**src/rtl/tree_loader.sv**
```systemverilog
// tree_loader: writer side of the treeval node-load interface.
// Takes packed node records from a valid/ready stream, programs the node count,
// then serializes each record into per-field memory strobes. After the final
// node it pulses eval_rst so treeval restarts on the new tree.
//
// state | meaning
// IDLE  | waiting for an acceptable start
// CONF  | node count presented on conf_data
// WAIT  | s_ready high, waiting for the next record
// PAR   | parent field written
// ACT   | {strat,action} written
// REW   | reward written
// WGT   | weight written, framing checked
// RST   | eval_rst pulse to treeval
// DONE  | done pulse
// ABORT | framing error, err raised
module tree_loader #(
  parameter int W_ADDR   = 10,
  parameter int W_DATA   = 10,
  parameter int W_CONF   = 10,
  parameter int W_ACTION = 3,
  parameter int W_REWARD = 10,
  parameter int W_WEIGHT = 8
) (
  input  logic              clk,
  input  logic              rst_n,
  input  logic              start,
  input  logic [W_ADDR-1:0] node_count,
  input  logic              s_valid,
  output logic              s_ready,
  input  logic [31:0]       s_node,
  input  logic              s_last,
  output logic              mem_par,
  output logic              mem_act,
  output logic              mem_rew,
  output logic              mem_weight,
  output logic [W_ADDR-1:0] mem_addr,
  output logic [W_DATA-1:0] mem_data,
  output logic              conf_nodes,
  output logic [W_CONF-1:0] conf_data,
  output logic              eval_rst,
  output logic              busy,
  output logic              done,
  output logic              err
);

  typedef enum logic [3:0] {
    S_IDLE, S_CONF, S_WAIT, S_PAR, S_ACT, S_REW, S_WGT, S_RST, S_DONE, S_ABORT
  } state_t;

  state_t            state, nxt;
  logic [W_ADDR-1:0] cnt_q, addr_q, addr_nxt, cnt_cur;
  logic [31:0]       rec_q, rec_cur;
  logic              last_q;
  logic              accept_start, start_bad, accept_rec, is_last_addr, is_root;
  logic [W_DATA-1:0] data_nxt;

  // Next-state decode, start/record acceptance and framing check.
  always_comb begin
    nxt          = state;
    accept_start = 1'b0;
    start_bad    = 1'b0;
    accept_rec   = 1'b0;
    is_last_addr = (addr_q == cnt_q - W_ADDR'(1));
    case (state)
      S_IDLE: begin
        if (start) begin
          if (node_count >= W_ADDR'(2)) begin
            accept_start = 1'b1;
            nxt          = S_CONF;
          end else begin
            start_bad = 1'b1;
          end
        end
      end
      S_CONF:  nxt = S_WAIT;
      S_WAIT: begin
        if (s_valid && s_ready) begin
          accept_rec = 1'b1;
          nxt        = S_PAR;
        end
      end
      S_PAR:   nxt = S_ACT;
      S_ACT:   nxt = S_REW;
      S_REW:   nxt = S_WGT;
      S_WGT: begin
        // s_last must coincide exactly with the final address
        if (last_q != is_last_addr) nxt = S_ABORT;
        else if (is_last_addr)      nxt = S_RST;
        else                        nxt = S_WAIT;
      end
      S_RST:   nxt = S_DONE;
      S_DONE:  nxt = S_IDLE;
      S_ABORT: nxt = S_IDLE;
      default: nxt = S_IDLE;
    endcase
  end

  // Datapath selects: the PAR cycle is registered on the accept edge, so the
  // live s_node is used there instead of the not-yet-latched copy.
  always_comb begin
    rec_cur  = (state == S_WAIT) ? s_node : rec_q;
    cnt_cur  = accept_start ? node_count : cnt_q;
    is_root  = (addr_q == '0);
    addr_nxt = addr_q;
    if (accept_start)                          addr_nxt = '0;
    else if (state == S_WGT && nxt == S_WAIT)  addr_nxt = addr_q + W_ADDR'(1);
    data_nxt = '0;
    case (nxt)
      S_PAR:   data_nxt = is_root ? '1 : W_DATA'(rec_cur[31:22]);
      S_ACT:   data_nxt = W_DATA'({rec_cur[18], rec_cur[21:19]});
      S_REW:   data_nxt = W_DATA'(rec_cur[17:8]);
      S_WGT:   data_nxt = is_root ? '0 : W_DATA'(rec_cur[7:0]);
      default: data_nxt = '0;
    endcase
  end

  // State, count, address counter and record latch.
  always_ff @(posedge clk or negedge rst_n) begin
    if (!rst_n) begin
      state  <= S_IDLE;
      cnt_q  <= '0;
      addr_q <= '0;
      rec_q  <= '0;
      last_q <= 1'b0;
    end else begin
      state  <= nxt;
      cnt_q  <= cnt_cur;
      addr_q <= addr_nxt;
      if (accept_rec) begin
        rec_q  <= s_node;
        last_q <= s_last;
      end
    end
  end

  // Registered outputs, decoded from the next state so they align with it.
  always_ff @(posedge clk or negedge rst_n) begin
    if (!rst_n) begin
      s_ready    <= 1'b0;
      mem_par    <= 1'b0;
      mem_act    <= 1'b0;
      mem_rew    <= 1'b0;
      mem_weight <= 1'b0;
      mem_addr   <= '0;
      mem_data   <= '0;
      conf_nodes <= 1'b0;
      conf_data  <= '0;
      eval_rst   <= 1'b0;
      busy       <= 1'b0;
      done       <= 1'b0;
      err        <= 1'b0;
    end else begin
      s_ready    <= (nxt == S_WAIT);
      mem_par    <= (nxt == S_PAR);
      mem_act    <= (nxt == S_ACT);
      mem_rew    <= (nxt == S_REW);
      mem_weight <= (nxt == S_WGT);
      mem_addr   <= (nxt inside {S_PAR, S_ACT, S_REW, S_WGT}) ? addr_nxt : '0;
      mem_data   <= data_nxt;
      conf_nodes <= (nxt == S_CONF);
      conf_data  <= (nxt == S_CONF) ? W_CONF'(cnt_cur) : '0;
      eval_rst   <= (nxt == S_RST);
      busy       <= (nxt != S_IDLE);
      done       <= (nxt == S_DONE);
      if (accept_start)                      err <= 1'b0;
      else if (start_bad || nxt == S_ABORT)  err <= 1'b1;
    end
  end

endmodule

```
**config.mk**
```make
export PLATFORM = asap7
export DESIGN_NAME = tree_loader
export DESIGN_NICKNAME = d
export VERILOG_FILES = /design/src/rtl/tree_loader.sv
export SDC_FILE = /design/constraint.sdc
export NUM_CORES = 1
export LEC_CHECK = 0
export BUFFER_PORTS_ARGS = -buffer_cell BUFx2_ASAP7_75t_R
export CORE_ASPECT_RATIO = 1.2
export CORE_UTILIZATION = 50
export CORNER = WC
export CTS_CLUSTER_SIZE = 30
export DETAILED_ROUTE_END_ITERATION = 12
export GPL_ROUTABILITY_DRIVEN = 0
export HOLD_SLACK_MARGIN = 6.0
export PLACE_DENSITY = 0.83
export SLEW_MARGIN = 20
export SYNTH_ARGS = -nofsm -noshare
export SYNTH_HDL_FRONTEND = slang
export SYNTH_SLANG_ARGS = --single-unit
```
**constraint.sdc**
```tcl
# times in ps, capacitances in fF
create_clock -name clk -period 1284 [get_ports clk]
set_clock_uncertainty 20 [all_clocks]
set_input_delay 256.8 -clock clk [delete_from_list [all_inputs] [get_ports clk]]
set_output_delay 256.8 -clock clk [all_outputs]
set_load 1 [all_outputs]
```
Word level (Yosys, flattened, before mapping)

Index checks and enable logic that the tools add are counted.
Widths: inputs -> output; s select.

Eq/ne operators: 18
Add/subtract/negate cells: 2
Mux-type cells: 25
Multipliers: 0
Magnitude comparators: 1
Div/mod/pow operators: 0
Reduce and logical (&&, ||, !) cells: 8
Bitwise gates (word level): 0
Shifts and indexed selects: 0

Operators with widths:

| cell                  | number |
|---|---|
| $mux 10               | 6 |
| $pmux 10 s4           | 1 |
| $eq 4x3->1 const B    | 8 |
| $mux 32               | 1 |
| $pmux 4 s8            | 1 |
| $eq 4x2->1 const B    | 4 |
| $mux 4                | 4 |
| $add 10x1->10 const B | 1 |
| $eq 10x10->1          | 1 |
| $ge 10x2->1 const B   | 1 |
| $logic_not 10->1      | 1 |
| $mux 1                | 10 |
| $sub 10x1->10 const B | 1 |
| $eq 4x1->1 const B    | 2 |
| $eq 4x4->1 const B    | 2 |
| $mux 8                | 1 |
| $reduce_bool 4->1     | 2 |
| $logic_not 4->1       | 1 |
| $mux 3                | 1 |
| $logic_and 1x1->1     | 2 |
| $reduce_bool 2->1     | 1 |
| $logic_or 1x1->1      | 1 |
| $ne 1x1->1            | 1 |

RAM bits: 0
Input port bits: 47
Register bits after elaboration: 97
Word-level logic and storage cells: 72
Memory bits (read-only): 0
Memories: 0
Bits in latches: 0
Output and inout port bits: 40

Logic depth before layout (Yosys ltp)

Gate-level depths: netlist (run 1).

Depth in word-level cells: 10
Depth in mapped cells: 10
Gate-level depth less buffers: 9

Worst setup path after synthesis (run 1)

Ideal clock, no wire load.

Path type: input to register
From: input port node_count[3]
To: register busy
Stages: 9
Buffers on the path: 0
Arrival: 634.0 ps
Data required time: 1250.2 ps
Slack: 616.2 ps
Setup time: 13.8 ps
Cells stage by stage: OR4x1 OR4x1 NAND2x2 INVx3 OR3x1 OR2x2 OAI22x1 INVx2 OR4x1

Cells in the longest elaborated chain, start to end: 5

Ends and longest elaborated chain:

| item                   | RTL line | text |
|---|---|---|
| start: declaration     | 28       | `input logic [W_ADDR-1:0] node_count,` |
| $ge 10x2->1            | 68       | `if (node_count >= W_ADDR'(2)) begin` |
| $mux 4                 | 68       |  |
| $mux 4                 | 67       | `if (start) begin` |
| $pmux 4 s8             | 65       | `case (state)` |
| named net nxt[0]       | 51       | `state_t state, nxt;` |
| $reduce_bool 4->1      | 164      | `busy <= (nxt != S_IDLE);` |
| end signal: assignment | 164      |  |
| end: declaration       | 42       | `output logic busy,` |

The timed path passes the listed nets, and every way through them passes these cells.
A chain may end at the register's enable or synchronous reset.

Final worst setup path (run 1)

From: register state[0]
To: register mem_data[5]

Cells in the longest elaborated chain, start to end: 5
Elaborated cells between the ends (all ways): 20
Classes of those cells: 11 x eq/ne; 8 x mux; 1 x reduce/logical

Ends and longest elaborated chain:

| item                                     | RTL line | text |
|---|---|---|
| start: declaration                       | 51       |  |
| start signal: assignment                 | 127      | `state <= nxt;` |
| $mux 4                                   | 68       |  |
| $mux 4                                   | 67       |  |
| $pmux 4 s8                               | 65       |  |
| $eq 4x3->1 or $eq 4x2->1 (tied branches) | 109      | `case (nxt)` |
| $pmux 10 s4 *                            | 109      |  |
| named net data_nxt[5]                    | 56       | `logic [W_DATA-1:0] data_nxt;` |
| end signal: assignment                   | 160      | `mem_data <= data_nxt;` |
| end: declaration                         | 38       | `output logic [W_DATA-1:0] mem_data,` |

Mark *: on every way through the listed nets, which the timed path passes. The rest lies on a longest branch.

==> flow_summary.rst, run 1 <==
.. list-table::
   :header-rows: 1

   * - Metric
     - Value
   * - Buffer count from post-CTS setup fixing
     - 0
   * - Fraction of synthesized cell area taken by the top area cell type
     - 53.2%
   * - Final setup violation count
     - 0
   * - Clock-pin transition on the worst setup and hold timing paths
     - 42 ps
   * - Cts-stage hold buffer count
     - 0
   * - Share of total power in the clock network
     - 17.0%
   * - Final clock period utilization by the worst path
     - 57.0%
   * - Leading area contributor after synthesis
     - DFFASRHQNx1
   * - Starting density of the core
     - 51.7%
   * - Post-Syn Area
     - 62.0 um^2
   * - Resize count post-CTS
     - 0
   * - Number of unique standard cell types used by synthesis
     - 32
   * - Type of destination of the critical path
     - flip-flop
   * - Number of sinks handled by clock tree synthesis
     - 87
   * - Part of the Yosys area used for sequential elements
     - 53.2%
   * - Part of the power in combinational logic
     - 41.5%
   * - Area used by multi-input combinational logic
     - 24.3 um^2
   * - Area used by sequential logic in the layout
     - 33.0 um^2
   * - Routed length on M2
     - 380 um
   * - Final slew viol count
     - 0
   * - Total wire length
     - 1150 um
   * - Boundary Pins
     - 87
   * - Count of antenna-violating nets left after detailed routing
     - 0
   * - Vias
     - 4129
   * - Synthesis-to-layout area growth
     - 22.3%
   * - Clk Latency, worst-skew pair
     - 95 ps
   * - Switching power summed over all nets
     - 0.0804 mW
   * - Async S/R FF share, synth
     - 100%
   * - Die span in y
     - 14.2 um
   * - Overall routing resource usage
     - 8.40%
   * - TritonCTS Buffers
     - 9
   * - Pin count of the biggest net entering global routing
     - 66
   * - Maximum frequency from static timing analysis
     - 1370 MHz
   * - Wire length of the first global-routing pass
     - 1870 um
   * - Area of the die
     - 173 um^2
   * - Gate count of the mapped netlist
     - 414
   * - Antenna diodes
     - 0
   * - Final layout net count
     - 628
   * - Root buffer selected by CTS
     - BUFx4
   * - Final hold vios
     - 0
   * - Status
     - completed
   * - Critical setup path kind
     - reg -> reg
   * - Unrepaired setup endpoints after global routing
     - no
   * - M3 Routed Length
     - 614 um
   * - Slew @ Worst Pin
     - 239 ps
   * - Pint
     - 0.145 mW
   * - H-tree level count
     - 3
   * - Flop pwr share
     - 41.5%
   * - Post-detailed-route wirelength per cell
     - 1.71 um
   * - Switching share of power
     - 35.5%
   * - Core area
     - 120 um^2
   * - Largest driver fanout on the critical path
     - 39
   * - Maximum count of clock buffers along a single path
     - 2
   * - Port buffer count
     - 86
   * - Clock tree from TritonCTS
     - built
   * - Leak pwr
     - 758 nW
   * - GR Overflow Total
     - 0
   * - Number of global-route vias before repair
     - 4057
   * - First-pass DRT Iterations
     - 4
   * - Number of warnings reported in the yosys synthesis log
     - 1
   * - Max-cap violation count
     - 0
   * - Worst path required time
     - 1332 ps
   * - Post-route cell area
     - 75.8 um^2
   * - Power per cell area
     - 2980 nW/um^2
   * - Main flop type after synthesis
     - DFFASRHQNx1
   * - Aggregate negative setup slack
     - 0 ps
   * - Path type of the worst min-delay path
     - reg -> reg
   * - VDD IR-drop max
     - 0.00131 V
   * - #FFs+latches synth
     - 87
   * - # DRC
     - 0
   * - Post-detailed-route via-to-cell ratio
     - 6.13
   * - Total length of routed M4 wires
     - 114 um
   * - Setup crit start kind
     - flip-flop
   * - Violation count after the first detailed-routing iteration
     - 109
   * - Period minus WS final
     - 732 ps
   * - Average footprint of a synthesized cell
     - 0.150 um^2
   * - Floorplan row count
     - 44
   * - Data arrival time of the worst path
     - 780 ps
   * - Placement-stage cell area
     - 73.1 um^2
   * - Overall power of the completed layout
     - 0.226 mW
   * - Uppermost signal routing layer after detailed routing
     - M5
   * - Number of filler instances in the final layout
     - 616
   * - Dominant cells by area after synthesis
     - DFFASRHQNx1 53%, AO21x1 5.9%, AND2x2 5.5%
   * - X dimension of the die
     - 12.2 um
   * - Worst slew slack as a fraction of its limit
     - 25.3%
   * - Hpwl dp
     - 905 um
   * - Share of final-layout standard cells stronger than drive strength 1
     - 35.5%
-- logic make-up (layout without fill, tap and decap cells) --
| family | count (synthesis) | after routing | synth area share, % |
|---|---|---|---|
| and+or+nand+nor | 131 | 131 | 20.1 |
| buffers and inverters | 91 | 177 | 7.62 |
| DFF | 87 | 87 | 53.2 |
| AOI/OAI and AO/OA | 83 | 83 | 13.7 |
| xor gates and xnor gates | 21 | 21 | 5.43 |
| other | 1 | 87 | 0.0705 |
-- stage by stage --
step	util, %	std cells	hold WS (ps)	worst slack, ps
2_1_floorplan	-	500	79.3	616
3_3_place_gp	61.0	654	81.8	525
3_5_place_dp	61.0	654	83.4	510
4_1_cts	62.5	670	83.5	537
5_1_grt	63.2	674	86.4	530
6_report	63.2	674	84.0	552
-- worst max-delay path: stages, from the launching register on --
cell and delay (ps):
DFFASRHQNx1 120, INVx1 46, OR3x1 80, BUFx4f 51, OR3x1 80, INVx2 64, BUFx2 140, OA21x2 66
AO221x1 31
-- Yosys cell counts, drive strengths merged, types with 4 or more instances --
cell / count
DFFASRHQN: 87
INV: 69
AO21: 42
AND2: 39
BUF: 22
NOR2: 22
OA21: 19
NAND2: 14
OR3: 13
AND3: 11
XNOR2: 11
XOR2: 10
OR4: 9
AND5: 7
OA211: 7
OR2: 7
AND4: 6
OAI21: 5
AO221: 4
-- power by group through the flow --
| stage | combinational [mW] | clock, mW | sequential, mW |
|---|---|---|---|
| 2_1_floorplan | 0.0791 | 0 | 0.0921 |
| 3_3_place_gp | 0.0896 | 0 | 0.0949 |
| 3_5_place_dp | 0.0916 | 0 | 0.0955 |
| 4_1_cts | 0.0921 | 0.0388 | 0.0939 |
| 5_1_grt | 0.0991 | 0.0406 | 0.0952 |
| 6_report | 0.0939 | 0.0385 | 0.0939 |
-- routing by layer --
| metal | up-vias | track usage [%] |
|---|---|---|
| M5 | 0 | 3.22 |
| M2 | 2264 | 16.6 |
| M3 | 240 | 18.6 |
| M6 | 0 | 0 |
| M4 | 41 | 2.53 |
| M7 | - | 0 |
| M1 | 1584 | - |
-- flip-flops by register name (all words and copies together), names as in the netlist, 4 cells and up --
register and count:
addr_q 10, cnt_q 10, conf_data 10, mem_addr 10
mem_data 10, rec_q 22, state 4
-- final timing paths --
kind                            from     endpoint  slack [ps]  depth (start not counted)
hold / removal             rec_q[12]    rec_q[12]          84                          2
setup / recovery            state[0]  mem_data[5]         552                          8
setup reg to reg            state[0]  mem_data[5]         552                          8
min in group asynchronous      rst_n  mem_data[5]         135                          1
hold reg to reg            rec_q[12]    rec_q[12]          84                          2
max in group asynchronous      rst_n     rec_q[9]         941                          3
-- placed cells by master, fill, tap and decap left out, types with 2 or more instances in the layout --
master and count:
TIEHIx1 87, AND5x1 5, OR4x1 8, AOI211x1 2
INVx5 2, BUFx2 87, BUFx4 10, XOR2x2 10
AND3x1 11, AO221x1 4, BUFx16f 2, AOI21x1 2
AO21x1 42, OAI21x1 5, OA21x2 19, INVx1 66
NOR2x1 22, OR2x2 7, INVx3 2, AND5x2 2
INVx2 2, AND2x2 39, DFFASRHQNx1 87, OR5x1 2
NAND2x1 13, OR3x1 13, XNOR2x2 11, AND4x1 6
OA211x2 7, OAI22x1 2
-- area by class of cell --
class | count | area share (%)
timing repair buffer | 92 | 9.69
sequential | 87 | 43.5
tap | 88 | 3.38
tie | 87 | 5.02
inverter | 69 | 4.06
clock inverter | 5 | 0.634
multi-input combinational | 235 | 32.0
clock buffer | 11 | 1.71
No activity file was read; power rests on OpenSTA's default activity.
==> run 2: changes to the inputs <==
- PLACE_DENSITY: 0.83 -> 0.86
- clock period: 1284 -> 620 ps (I/O delays scaled with it)
==> run 2 against run 1 <==
  * Cell count up 1.0%
  * Hold slack worse by 73 ps
  * Fmax up 23%
  * Flip-flop and latch count unchanged
  * Non-clock buffer count up 7
  * Via count up 1.6%
  * Sequential share of layout area down 0.36 points
  * Die area unchanged
  * Global-route usage about the same
  * Clock power up 110%
  * Sequential power up 110%
  * Critical path type unchanged
  * Highest routed layer unchanged
==> flow_summary.rst, run 2 (synthesis gave the netlist of run 1 again) <==
.. list-table::
   :header-rows: 1

   * - Metric
     - Value
   * - Aggregate negative setup slack
     - 0 ps
   * - Area of the die
     - 173 um^2
   * - Number of global-route vias before repair
     - 4153
   * - Path type of the worst min-delay path
     - in -> async
   * - GR Overflow Total
     - 0
   * - Worst path required time
     - 666 ps
   * - Unrepaired setup endpoints after global routing
     - no
   * - Count of antenna-violating nets left after detailed routing
     - 0
   * - Critical Path Slowest Stage Cell
     - DFFASRHQNx1
   * - Final layout net count
     - 635
   * - Status
     - completed
   * - Wire length of the first global-routing pass
     - 1870 um
   * - H-tree level count
     - 3
   * - Critical setup path kind
     - reg -> reg
   * - Leak pwr
     - 767 nW
   * - Clock-pin transition on the worst setup and hold timing paths
     - 42 ps
   * - M2 track demand over resource in global routing
     - 17.3%
   * - Setup crit start kind
     - flip-flop
   * - Commonest non-fill, non-tap cell in the layout
     - BUFx2
   * - Post-detailed-route via-to-cell ratio
     - 6.16
   * - Type of destination of the critical path
     - flip-flop
   * - Resize count post-CTS
     - 0
   * - Starting density of the core
     - 51.7%
   * - Pin count of the biggest net entering global routing
     - 72
   * - Synthesis-to-layout area growth
     - 23.3%
   * - Buffer count from post-CTS setup fixing
     - 0
   * - Final clock period utilization by the worst path
     - 96.2%
   * - Busiest grt layer
     - M3
   * - Core area
     - 120 um^2
   * - TritonCTS Buffers
     - 9
   * - Max-cap violation count
     - 0
   * - Largest driver fanout on the critical path
     - 9
   * - Hpwl dp
     - 889 um
   * - Root buffer selected by CTS
     - BUFx4
   * - Maximum count of clock buffers along a single path
     - 2
   * - Final slew viol count
     - 0
   * - Floorplan row count
     - 44
   * - Final setup violation count
     - 0
   * - Largest reg by FF count
     - rec_q
   * - Final hold vios
     - 0
   * - Total wire length
     - 1160 um
   * - Clk Latency, worst-skew pair
     - 97 ps
   * - Power per cell area
     - 6120 nW/um^2
   * - Overall routing resource usage
     - 8.43%
   * - Antenna diodes
     - 0
   * - Cell repeated most along the worst path
     - AND5x2
   * - X dimension of the die
     - 12.2 um
   * - Port buffer count
     - 86
   * - Slew @ Worst Pin
     - 131 ps
   * - Period minus WS final
     - 596 ps
   * - Cells along the critical path
     - AND5x2 -> AOI211x1 -> OR4x2 -> AND5x2 -> OR4x1 -> XOR2x2 -> AND2x2
   * - Violation count after the first detailed-routing iteration
     - 91
   * - Final Hold Slack
     - 10.7 ps
   * - Cts-stage hold buffer count
     - 0
   * - Largest register FFs
     - 22
   * - Share of final-layout standard cells stronger than drive strength 1
     - 36.3%
   * - Die span in y
     - 14.2 um
   * - # DRC
     - 0
   * - Worst slew slack as a fraction of its limit
     - 59.1%
   * - Crit path buffers/inverters
     - 0
   * - VDD IR-drop max
     - 0.00231 V
   * - Boundary Pins
     - 87
   * - Clock tree from TritonCTS
     - built
   * - Cell family with the largest share of critical-path delay
     - simple AND/OR/NAND/NOR gates
   * - First-pass DRT Iterations
     - 4
   * - Post-detailed-route wirelength per cell
     - 1.71 um
   * - Vias
     - 4197
   * - M3 usage in global routing
     - 17.9%
   * - Maximum frequency from static timing analysis
     - 1680 MHz
   * - Highest cell delay on the worst timing path
     - 123 ps
   * - Global-route M4 utilization
     - 3.19%
   * - Number of sinks handled by clock tree synthesis
     - 87
   * - Commonest cells after routing, fill and taps aside
     - 95 x BUFx2, 87 x DFFASRHQNx1, 87 x TIEHIx1, 66 x INVx1, 42 x AO21x1
   * - Data arrival time of the worst path
     - 643 ps
==> run 2: report_power, final <==
group / total (mW) / internal (mW) / switching [mW]
clock: 0.0809 / 0.0348 / 0.0460
combinational: 0.194 / 0.104 / 0.0893
sequential: 0.194 / 0.162 / 0.0310
total: 0.468 / 0.301 / 0.166
==> run 2: routing by layer <==
metal / vias up / wire, um
M7: - / 0
M6: 0 / 0
M3: 274 / 606
M4: 48 / 121
M2: 2277 / 393
M1: 1598 / -
M5: 0 / 42
==> run 2: worst reg2reg max path: stages, from the launching register on <==
cell and delay [ps]:
DFFASRHQNx1 123, AND5x2 82, AOI211x1 33, OR4x2 77, AND5x2 61, OR4x1 82, XOR2x2 61, AND2x2 29
==> run 2: worst paths after layout <==
kind	from	end	slack (ps)	depth (start not counted)
setup / recovery	cnt_q[1]	mem_addr[4]	24	7
hold / removal	rst_n	mem_par	11	1
setup reg to reg	cnt_q[1]	mem_addr[4]	24	7
hold reg to reg	rec_q[17]	mem_data[9]	84	2
max in group asynchronous	rst_n	mem_addr[5]	409	3
min in group clk	node_count[0]	conf_data[0]	28	2
==> run 2: stage by stage <==
step	utilization, %	worst slack (ps)	power [mW]	area [um^2]	std cells
after floorplan	-	54.9	0.354	65.8	500
after global placement	61.6	46.7	0.384	73.9	663
after detailed placement	61.6	32.8	0.389	73.9	663
after CTS	63.3	28.4	0.468	75.9	679
after global routing	63.7	13.3	0.487	76.5	681
final	63.7	23.8	0.468	76.5	681
==> run 2: cell type report <==
type	instances	area, um^2
clock inverter	4	0.642
timing repair buffer	99	7.74
multi-input combinational	235	24.3
fill	609	43.5
inverter	69	3.08
tie	87	3.81
tap	88	2.57
sequential	87	33.0
clock buffer	12	1.37
==> run 3: changes to the inputs <==
- BUFFER_PORTS_ARGS: -buffer_cell BUFx2_ASAP7_75t_R -> default
- DONT_BUFFER_PORTS: default -> 1
- PLACE_DENSITY: 0.86 -> 0.79
==> run 3 against run 2 <==
  * Register-to-register slack better by 2 ps
  * Design area down 6.9%
  * Sequential share of layout area up 3.2 points
  * Global-route usage decreased by 0.35 points
  * Critical path type unchanged
==> flow_summary.rst, run 3 (synthesis gave the netlist of run 1 again) <==
.. list-table::
   :header-rows: 1

   * - Metric
     - Value
   * - Violation count after the first detailed-routing iteration
     - 142
   * - Maximum count of clock buffers along a single path
     - 2
   * - Final Hold Slack
     - 13.1 ps
   * - M2 track demand over resource in global routing
     - 16.5%
   * - # DRC
     - 0
   * - Max-cap violation count
     - 0
   * - Largest register FFs
     - 22
   * - VDD IR-drop max
     - 0.00268 V
   * - Hpwl dp
     - 863 um
   * - Reg-to-Reg End
     - addr_q[4]
   * - Final clock period utilization by the worst path
     - 95.8%
   * - Largest driver fanout on the critical path
     - 9
   * - Depth of the most critical reg-to-reg path
     - 7
   * - M3 Routed Length
     - 597 um
   * - Final hold vios
     - 0
   * - H-tree level count
     - 3
   * - Floorplan row count
     - 44
   * - Worst slew slack as a fraction of its limit
     - 41.0%
   * - Post-detailed-route wirelength per cell
     - 1.86 um
   * - Vias
     - 3974
   * - Wire length of the first global-routing pass
     - 1770 um
   * - Data arrival time of the worst path
     - 639 ps
   * - M3 usage in global routing
     - 16.9%
   * - Post-detailed-route via-to-cell ratio
     - 6.43
   * - Share of final-layout standard cells stronger than drive strength 1
     - 28.7%
   * - First-pass DRT Iterations
     - 4
   * - Count of antenna-violating nets left after detailed routing
     - 0
   * - Status
     - completed
   * - Leak pwr
     - 656 nW
   * - Number of filler instances in the final layout
     - 605
   * - Period minus WS final
     - 594 ps
   * - Critical Path Start
     - cnt_q[0]
   * - Largest reg by FF count
     - rec_q
   * - GR Overflow Total
     - 0
   * - Fin cells
     - 618
   * - Overall routing resource usage
     - 8.08%
   * - Root buffer selected by CTS
     - BUFx4
   * - TritonCTS Buffers
     - 9
   * - Busiest grt layer
     - M3
   * - Clock tree from TritonCTS
     - built
   * - Maximum frequency from static timing analysis
     - 1680 MHz
   * - Critical setup path kind
     - reg -> reg
   * - FF-to-FF Start
     - cnt_q[0]
   * - Antenna diodes
     - 0
   * - Final slew viol count
     - 0
   * - Global-route M4 utilization
     - 2.83%
   * - Core area
     - 120 um^2
   * - Power per cell area
     - 6310 nW/um^2
   * - Hold Path Cell Cnt
     - 1
   * - Die span in y
     - 14.2 um
   * - Startpoint of the tightest hold check path
     - s_node[6]
   * - Commonest cells after routing, fill and taps aside
     - 87 x DFFASRHQNx1, 87 x TIEHIx1, 66 x INVx1, 42 x AO21x1, 39 x AND2x2
   * - Aggregate negative setup slack
     - 0 ps
   * - Setup crit start kind
     - flip-flop
   * - Number of placed instances, taps included
     - 577
   * - Worst path required time
     - 665 ps
   * - Worst setup path endpoint
     - addr_q[4]
   * - Unrepaired setup endpoints after global routing
     - no
   * - Final layout net count
     - 572
   * - Clk Latency, worst-skew pair
     - 93 ps
   * - Starting density of the core
     - 51.7%
   * - Area of the die
     - 173 um^2
   * - Synthesis-to-layout area growth
     - 14.7%
   * - Total wire length
     - 1150 um
   * - Final setup violation count
     - 0
   * - Path type of the worst min-delay path
     - in -> reg
   * - Boundary Pins
     - 87
   * - Total length of routed M4 wires
     - 120 um
   * - Clock-pin transition on the worst setup and hold timing paths
     - 38 ps
   * - Port buffer count
     - 0
   * - Routed length on M2
     - 381 um
   * - Number of sinks handled by clock tree synthesis
     - 87
   * - X dimension of the die
     - 12.2 um
   * - Slew @ Worst Pin
     - 189 ps
   * - Slack of the worst reg-to-reg path
     - 26 ps
   * - Type of destination of the critical path
     - flip-flop
   * - Number of global-route vias before repair
     - 3638
   * - Pin count of the biggest net entering global routing
     - 88
[run 3: layout make-up]
cell class                      count  area [um^2]  share of cell area (%)
Sequential cell                    87         33.0                    46.4
Tie cell                           87         3.81                    5.35
Multi-Input combinational cell    235         24.3                    34.1
Clock inverter                      4        0.321                   0.451
Inverter                           69         3.08                    4.32
Tap cell                           88         2.57                    3.61
Clock buffer                       12         1.40                    1.97
Timing Repair Buffer               36         2.73                    3.83
[run 3: worst min-delay path by stage]
| stage | end | slack, ps |
|---|---|---|
| finish | rec_q[6] | 13 |
| global placement | mem_par | 78 |
| floorplan | addr_q[0] | 76 |
| CTS | conf_data[3] | 6 |
| global route | rec_q[6] | 6 |
| detailed placement | mem_data[5] | 78 |
[run 3: per-layer routing]
layer | part of all wire, % | up-vias
M1 | - | 1472
M2 | 33 | 2175
M3 | 52 | 276
M4 | 10 | 51
M5 | 4.1 | 0
M6 | 0 | 0
M7 | 0 | -
[run 3: power by group]
| part | leakage, nW | internal, mW | total (mW) | switching (mW) |
|---|---|---|---|---|
| Combinational | 445 | 0.0916 | 0.178 | 0.0856 |
| Sequential | 182 | 0.162 | 0.193 | 0.0307 |
| Clock | 29.2 | 0.0347 | 0.0777 | 0.0430 |
[run 3: per-stage QoR]
stage	power (mW)	instance area (um^2)	util (%)	worst slack, ps
floorplan	0.354	65.8	-	54.9
global placement	0.365	67.5	56.3	45.6
detailed placement	0.369	67.5	56.3	37.4
CTS	0.448	69.5	57.9	30.9
global route	0.466	71.2	59.3	16.0
finish	0.449	71.2	59.3	26.0
[run 3: repair_timing]
item | in CTS | in global routing
endpoints found under the hold margin | 88 | 23
hold buffers | 2 | 23
setup buffers | 0 | 0
[run 3: critical path, stage by stage (launching register included)]
cell and delay, ps:
DFFASRHQNx1 121, AND5x2 76, AND5x1 43, OR4x2 72
AND5x2 61, OR4x1 82, XOR2x2 61, AND2x2 29
